==> config.mk <==
export PLATFORM = ihp-sg13g2
export DESIGN_NAME = imem_boot_controller_flat
export DESIGN_NICKNAME = d
export VERILOG_FILES = /design/src/rtl/imem_boot_pkg.sv /design/src/rtl/imem_boot_controller_if.sv /design/src/rtl/word_assembler.sv /design/src/rtl/imem_boot_controller.sv /design/src/flat_wrapper.sv
export SDC_FILE = /design/constraint.sdc
export NUM_CORES = 1
export LEC_CHECK = 0
export BUFFER_PORTS_ARGS = -buffer_cell sg13g2_buf_2
export CORE_MARGIN = 30
export CORE_UTILIZATION = 50
export DETAILED_ROUTE_END_ITERATION = 6
export GPL_TIMING_DRIVEN = 0
export PLACE_DENSITY_LB_ADDON = 0.3
export SYNTH_ARGS = -nofsm -noshare
export SYNTH_HDL_FRONTEND = slang
export SYNTH_SLANG_ARGS = --single-unit
==> constraint.sdc <==
create_clock -name clk -period 2.29 [get_ports clk]
set_input_delay 0.458 -clock clk [delete_from_list [all_inputs] [get_ports clk]]
set_output_delay 0.458 -clock clk [all_outputs]
set_load 0.005 [all_outputs]
==> src/rtl/imem_boot_pkg.sv <==
// Shared types and constants for the instruction-memory boot controller.
package imem_boot_pkg;

   // Controller sequencing states
   typedef enum logic [2:0] {
      StIdle,
      StLoad,
      StWrite,
      StFlush,
      StRun
   } state_e;

   // Loader bytes that make up one instruction word
   localparam int unsigned BYTES_PER_WORD = 3;
   localparam int unsigned BYTE_W         = 8;

   // Bit positions of each little-endian byte lane inside the word
   localparam int unsigned LANE0_LSB = 0;
   localparam int unsigned LANE1_LSB = 8;
   localparam int unsigned LANE2_LSB = 16;

endpackage

==> src/rtl/imem_boot_controller_if.sv <==
// Byte-stream handshake from the program loader and the instruction-memory write/address port.
interface imem_boot_controller_if #(
   parameter int unsigned ADDR_W  = 12,
   parameter int unsigned INSTR_W = 17
);

   logic               byte_valid;
   logic [7:0]         byte_data;
   logic               byte_ready;
   logic [ADDR_W-1:0]  imem_addr;
   logic               imem_we;
   logic [INSTR_W-1:0] imem_wdata;

   // Controller side: sinks loader bytes, drives the memory port
   modport master (
      input  byte_valid,
      input  byte_data,
      output byte_ready,
      output imem_addr,
      output imem_we,
      output imem_wdata
   );

   // Environment side: loader source and memory sink
   modport slave (
      output byte_valid,
      output byte_data,
      input  byte_ready,
      input  imem_addr,
      input  imem_we,
      input  imem_wdata
   );

endinterface

==> src/rtl/word_assembler.sv <==
// Collects three little-endian loader bytes into one instruction word.
// The output word only changes when the third byte lands, so it holds the
// last complete word while the next one is being gathered.
module word_assembler
   import imem_boot_pkg::*;
#(
   parameter int unsigned INSTR_W = 17
) (
   input  logic               clk,
   input  logic               reset,
   input  logic               clear,        // drop any partial word
   input  logic               byte_accept,  // byte handshake completes this cycle
   input  logic [7:0]         byte_data,
   output logic               word_valid,   // third byte accepted this cycle
   output logic [INSTR_W-1:0] word
);

   logic [1:0]         byte_cnt_q, byte_cnt_d;
   logic [7:0]         lane0_q, lane0_d;
   logic [7:0]         lane1_q, lane1_d;
   logic [INSTR_W-1:0] word_q, word_d;
   logic               last_byte;

   assign last_byte  = (byte_cnt_q == 2'(BYTES_PER_WORD - 1));
   assign word_valid = byte_accept && last_byte && !clear;
   assign word       = word_q;

   // Next-state for byte counter, staged lanes and assembled word
   always_comb begin
      byte_cnt_d = byte_cnt_q;
      lane0_d    = lane0_q;
      lane1_d    = lane1_q;
      word_d     = word_q;
      if (clear) begin
         byte_cnt_d = 2'd0;
      end else if (byte_accept) begin
         unique case (byte_cnt_q)
            2'd0: begin
               lane0_d    = byte_data;
               byte_cnt_d = 2'd1;
            end
            2'd1: begin
               lane1_d    = byte_data;
               byte_cnt_d = 2'd2;
            end
            default: begin
               // Only bit 0 of the top byte is meaningful; bits [7:1] are dropped
               word_d                         = '0;
               word_d[LANE0_LSB +: BYTE_W]    = lane0_q;
               word_d[LANE1_LSB +: BYTE_W]    = lane1_q;
               word_d[LANE2_LSB]              = byte_data[0];
               byte_cnt_d                     = 2'd0;
            end
         endcase
      end
   end

   // Byte counter, lane and word registers
   always_ff @(posedge clk) begin
      if (reset) begin
         byte_cnt_q <= 2'd0;
         lane0_q    <= '0;
         lane1_q    <= '0;
         word_q     <= '0;
      end else begin
         byte_cnt_q <= byte_cnt_d;
         lane0_q    <= lane0_d;
         lane1_q    <= lane1_d;
         word_q     <= word_d;
      end
   end

endmodule

==> src/rtl/imem_boot_controller.sv <==
// Fetch-stage sequencer: streams a program into instruction memory while fetch is
// stalled, flushes the fetch pipeline, then hands the memory address to the PC.
module imem_boot_controller
   import imem_boot_pkg::*;
#(
   parameter int unsigned ADDR_W       = 12,
   parameter int unsigned INSTR_W      = 17,
   parameter int unsigned FLUSH_CYCLES = 2
) (
   input  logic                   clk,
   input  logic                   reset,
   input  logic                   start_load,
   input  logic                   start_run,
   input  logic                   halt,
   input  logic [ADDR_W:0]        prog_len,
   input  logic [ADDR_W-1:0]      pc_f,
   imem_boot_controller_if.master bus,
   output logic                   fetch_stall,
   output logic                   fetch_flush,
   output logic                   running,
   output logic                   load_done,
   output logic                   load_err,
   output logic [ADDR_W:0]        words_loaded
);

   localparam int unsigned CNT_W   = ADDR_W + 1;
   localparam int unsigned FLUSH_W = (FLUSH_CYCLES > 1) ? $clog2(FLUSH_CYCLES) : 1;

   state_e               state_q, state_d;
   logic [CNT_W-1:0]     len_q, len_d;
   logic [ADDR_W-1:0]    word_cnt_q, word_cnt_d;
   logic [CNT_W-1:0]     words_loaded_q, words_loaded_d;
   logic [FLUSH_W-1:0]   flush_cnt_q, flush_cnt_d;
   logic                 load_done_q, load_done_d;
   logic                 load_err_q, load_err_d;

   logic                 byte_ready_int;
   logic                 asm_clear;
   logic                 asm_word_valid;
   logic [INSTR_W-1:0]   asm_word;
   logic                 last_word;
   logic                 flush_last;
   logic                 len_nonzero;

   assign byte_ready_int = (state_q == StLoad);
   assign len_nonzero    = (prog_len != '0);
   // word_cnt is widened so a 2^ADDR_W-word program still terminates after wrapping
   assign last_word      = (({1'b0, word_cnt_q} + CNT_W'(1)) == len_q);
   assign flush_last     = (flush_cnt_q == FLUSH_W'(FLUSH_CYCLES - 1));

   word_assembler #(
      .INSTR_W (INSTR_W)
   ) u_word_assembler (
      .clk         (clk),
      .reset       (reset),
      .clear       (asm_clear),
      .byte_accept (bus.byte_valid && byte_ready_int),
      .byte_data   (bus.byte_data),
      .word_valid  (asm_word_valid),
      .word        (asm_word)
   );

   // Next-state, counter updates and pulse requests
   always_comb begin
      state_d        = state_q;
      len_d          = len_q;
      word_cnt_d     = word_cnt_q;
      words_loaded_d = words_loaded_q;
      flush_cnt_d    = '0;
      load_done_d    = 1'b0;
      load_err_d     = 1'b0;
      asm_clear      = 1'b0;
      unique case (state_q)
         StIdle: begin
            // A load request takes priority over a run request
            if (start_load) begin
               if (len_nonzero) begin
                  state_d        = StLoad;
                  len_d          = prog_len;
                  word_cnt_d     = '0;
                  words_loaded_d = '0;
                  asm_clear      = 1'b1;
               end else begin
                  load_err_d = 1'b1;
               end
            end else if (start_run) begin
               state_d = StFlush;
            end
         end
         StLoad: begin
            if (asm_word_valid) begin
               state_d = StWrite;
            end
         end
         StWrite: begin
            word_cnt_d     = word_cnt_q + ADDR_W'(1);
            words_loaded_d = words_loaded_q + CNT_W'(1);
            if (last_word) begin
               load_done_d = 1'b1;
               state_d     = StFlush;
            end else begin
               state_d = StLoad;
            end
         end
         StFlush: begin
            if (flush_last) begin
               state_d = StRun;
            end else begin
               flush_cnt_d = flush_cnt_q + FLUSH_W'(1);
            end
         end
         StRun: begin
            // Halt wins over a simultaneous reload; a zero-length reload keeps running
            if (halt) begin
               state_d = StIdle;
            end else if (start_load) begin
               if (len_nonzero) begin
                  state_d        = StLoad;
                  len_d          = prog_len;
                  word_cnt_d     = '0;
                  words_loaded_d = '0;
                  asm_clear      = 1'b1;
               end else begin
                  load_err_d = 1'b1;
               end
            end
         end
         default: begin
            state_d = StIdle;
         end
      endcase
   end

   // State, counters and registered pulses
   always_ff @(posedge clk) begin
      if (reset) begin
         state_q        <= StIdle;
         len_q          <= '0;
         word_cnt_q     <= '0;
         words_loaded_q <= '0;
         flush_cnt_q    <= '0;
         load_done_q    <= 1'b0;
         load_err_q     <= 1'b0;
      end else begin
         state_q        <= state_d;
         len_q          <= len_d;
         word_cnt_q     <= word_cnt_d;
         words_loaded_q <= words_loaded_d;
         flush_cnt_q    <= flush_cnt_d;
         load_done_q    <= load_done_d;
         load_err_q     <= load_err_d;
      end
   end

   // Output decode; in RUN the memory address follows the fetch PC combinationally
   always_comb begin
      bus.byte_ready = byte_ready_int;
      bus.imem_we    = (state_q == StWrite);
      bus.imem_wdata = asm_word;
      bus.imem_addr  = (state_q == StRun) ? pc_f : word_cnt_q;
      fetch_stall    = (state_q != StRun);
      fetch_flush    = (state_q == StFlush);
      running        = (state_q == StRun);
      load_done      = load_done_q;
      load_err       = load_err_q;
      words_loaded   = words_loaded_q;
   end

endmodule

==> src/flat_wrapper.sv <==
// flat-port wrapper written by rule: the top's interface ports become plain ports
module imem_boot_controller_flat import imem_boot_pkg::*;
#(
   parameter int unsigned ADDR_W       = 12,
   parameter int unsigned INSTR_W      = 17,
   parameter int unsigned FLUSH_CYCLES = 2
)
  (clk, reset, start_load, start_run, halt, prog_len, pc_f, fetch_stall, fetch_flush, running, load_done, load_err, words_loaded, bus_byte_valid, bus_byte_data, bus_byte_ready, bus_imem_addr, bus_imem_we, bus_imem_wdata);
  imem_boot_controller_if #(.ADDR_W(ADDR_W), .INSTR_W(INSTR_W)) bus_i ();
  input  logic clk;
  input  logic reset;
  input  logic start_load;
  input  logic start_run;
  input  logic halt;
  input  logic [ADDR_W:0] prog_len;
  input  logic [ADDR_W-1:0] pc_f;
  output logic fetch_stall;
  output logic fetch_flush;
  output logic running;
  output logic load_done;
  output logic load_err;
  output logic [ADDR_W:0] words_loaded;
  input wire logic [$bits(bus_i.byte_valid)-1:0] bus_byte_valid;
  input wire logic [$bits(bus_i.byte_data)-1:0] bus_byte_data;
  output wire logic [$bits(bus_i.byte_ready)-1:0] bus_byte_ready;
  output wire logic [$bits(bus_i.imem_addr)-1:0] bus_imem_addr;
  output wire logic [$bits(bus_i.imem_we)-1:0] bus_imem_we;
  output wire logic [$bits(bus_i.imem_wdata)-1:0] bus_imem_wdata;
  assign bus_i.byte_valid = bus_byte_valid;
  assign bus_i.byte_data = bus_byte_data;
  assign bus_byte_ready = bus_i.byte_ready;
  assign bus_imem_addr = bus_i.imem_addr;
  assign bus_imem_we = bus_i.imem_we;
  assign bus_imem_wdata = bus_i.imem_wdata;
  imem_boot_controller #(.ADDR_W(ADDR_W), .INSTR_W(INSTR_W), .FLUSH_CYCLES(FLUSH_CYCLES)) u_core (.clk(clk), .reset(reset), .start_load(start_load), .start_run(start_run), .halt(halt), .prog_len(prog_len), .pc_f(pc_f), .bus(bus_i), .fetch_stall(fetch_stall), .fetch_flush(fetch_flush), .running(running), .load_done(load_done), .load_err(load_err), .words_loaded(words_loaded));
endmodule
==> run metrics <==
CTS Buffer Depth=2; FP Rows=33; Slew Viols, Final=0; TritonCTS buffer count=17; Final Skew=4.39 ps; synth-to-layout area growth=24.5%; maxcap violations=0; status=finished, violations left; Die H=186 um; Tap Cells=0; Starting Density=0.506; CP Launch Type=flop; largest net degree at the start of global routing=17; capturing point of the worst reg2reg path=u_core.state_q[1]; Synth area leaders=dfrbpq_1, a21oi_1, nand2_1; Sink Count=79; post-synthesis cell type with the largest combined area=dfrbpq_1; Peak VDD IR=0.00742 V; RSZ-0062 raised after global routing=false; Final setup viols=0; synth warn=1; critical path arrival=1670 ps; GP Congestion=0.550; CTS tree=done; first-pass GRT wire length=27,400 um; Post-layout nets=754; antenna cells=0; clock transition at the registers of the reported paths=30 ps; post-synthesis sequential area ratio=0.489; worst r2r src=u_core.word_cnt_q[1]; Yosys top cell area share=0.489; most common flop cell mapped by yosys=dfrbpq_1; Worst slew margin=0.887; clock root buffer=buf_4; post-route clock period utilization=0.931; share of layout cells above drive strength 1=0.182; Synth Area per Inst=15.6 um2; die area=34,500 um2; worst-margin pin slew=284 ps; vias=4,057; hold crit path type=reg2reg; critical path class=reg2out; hold-critical path endpoint=u_core.flush_cnt_q; Mapped Cells=506; Synth cell types=38; Final Critical Period=2130 ps; DRC errors left=0; Detail Route Antenna Nets=0; Hold Vio Cnt, Final=0; initial antenna violation count=0; CP Max Fanout=8; total power draw=0.00373 W; Lkg Pwr=415 nW; DRT Pass-1 Iters=4; htree depth=4; Tot GR Track Use=0.0707; post-DR vias/cell=5.68; Die Wd=186 um; synthesized flop and latch total=79; WP data required=1830 ps; setup tns final=0 ps; Port Buffer Count=86; Syn Std Cell Area=7910 um2; hpwl dp=14,500 um; postcts setup bufs=0; Routed wire per std cell=25.2 um; Hold Path Depth=1; HP Start=u_core.flush_cnt_q; fmax=469 MHz; CP endpoint kind=output pin; Commonest cells post-synth=a21oi_1, nand2_1, dfrbpq_1; area of the core=15,600 um2; I/O pin cnt=88; failing checks=fanout limit; grt ovf=0; number of global-route vias before repair=3,982; PD cells=379 nW/um2; R2R setup slack=560 ps; Worst R2R Path Depth=10; total wire length=18,000 um; pins over their fanout limit=1; Clk Latency, worst-skew pair=340 ps; 1st-iter DRT viols=242
==> stage by stage <==
stage / hold WS, ps / setup slack [ps] / util / cell area (um2) / std cells
finish: 266 / 158 / 0.630 / 9840 / 714
CTS: 269 / 20.3 / 0.630 / 9840 / 714
detailed placement: 259 / 54.4 / 0.604 / 9440 / 696
global placement: 248 / 346 / 0.592 / 9260 / 670
global route: 274 / 18.3 / 0.630 / 9840 / 714
floorplan: 236 / 795 / - / 8480 / 584
==> flip-flops by register name, indices dropped and copies added (netlist names) <==
| signal | count |
|---|---|
| u_core.u_word_assembler.word | 17 |
| u_core.load_done | 1 |
| u_core.u_word_assembler.lane0_q | 8 |
| u_core.words_loaded | 13 |
| u_core.u_word_assembler.lane1_q | 8 |
| u_core.load_err | 1 |
| u_core.state_q | 3 |
| u_core.word_cnt_q | 12 |
| u_core.flush_cnt_q | 1 |
| u_core.len_q | 13 |
| u_core.u_word_assembler.byte_cnt_q | 2 |
==> how the worst max path moves through the flow <==
stage                           start                    to  depth (start not counted)
floorplan                 prog_len[6]  u_core.word_cnt_q[4]                          9
global placement          prog_len[6]  u_core.word_cnt_q[8]                         10
detailed placement        prog_len[6]  u_core.word_cnt_q[9]                         12
CTS                 u_core.state_q[1]      bus_imem_addr[4]                          8
global route        u_core.state_q[1]      bus_imem_addr[4]                          8
finish              u_core.state_q[1]     bus_imem_addr[10]                          8
==> cells by family (layout without fill, tap and decap cells) <==
logic type	after synthesis	after routing	synth area share
compound gates	124	124	0.149
xor+xnor	14	14	0.0257
buf+inv	61	191	0.0746
flops	79	79	0.489
mux	12	12	0.0278
other cells	1	79	0.000918
simple gates	215	215	0.233
==> layout make-up <==
type	count	area, um2
Multi-Input combinational cell	365	3450
Timing Repair Buffer	112	969
Inverter	18	99.8
Clock inverter	1	5.44
Clock buffer	17	392
Sequential cell	79	3870
Fill cell	807	5780
Tie cell	79	573
Buffer	43	490
==> repair_timing <==
action,CTS,global route
hold buffers,0,0
gates resized for setup,0,1
setup endpoints to repair,0,6
==> power breakdown <==
group,switching (W),internal (W)
Clock,0.000360,0.000528
Sequential,0.0000449,0.00200
Combinational,0.000484,0.000313
Total,0.000888,0.00284
==> worst max-delay path, stage by stage, from the launching register on <==
cell	delay [ps]
dfrbpq_1	170
buf_4	70
buf_1	130
nor2_1	130
nand2_2	210
buf_1	180
buf_1	190
mux2_1	170
buf_2	90
==> layer usage <==
layer   global-route usage  wire, um  up-vias
Metal1                   -         -     2125
Metal2               0.187      9850     1821
Metal3               0.104      7520      109
Metal4            0.000909       588        2
Metal5                   0        14        -
==> layout by cell type (no fill, tap or decap), drive strengths merged <==
master,n
inv,19
a221oi,3
nand2b,3
dfrbpq,79
nor2,50
a21o,5
nand3b,5
and2,4
tiehi,79
nand3,11
nor3,19
nor4,7
a21oi,80
o21ai,26
dlygate4sd2,1
mux2,12
nand2,81
and3,7
xor2,2
nor2b,17
and4,2
or4,2
buf,171
xnor2,12
a22oi,10
or2,1
nand4,6
(Power assumes the default switching activity.)
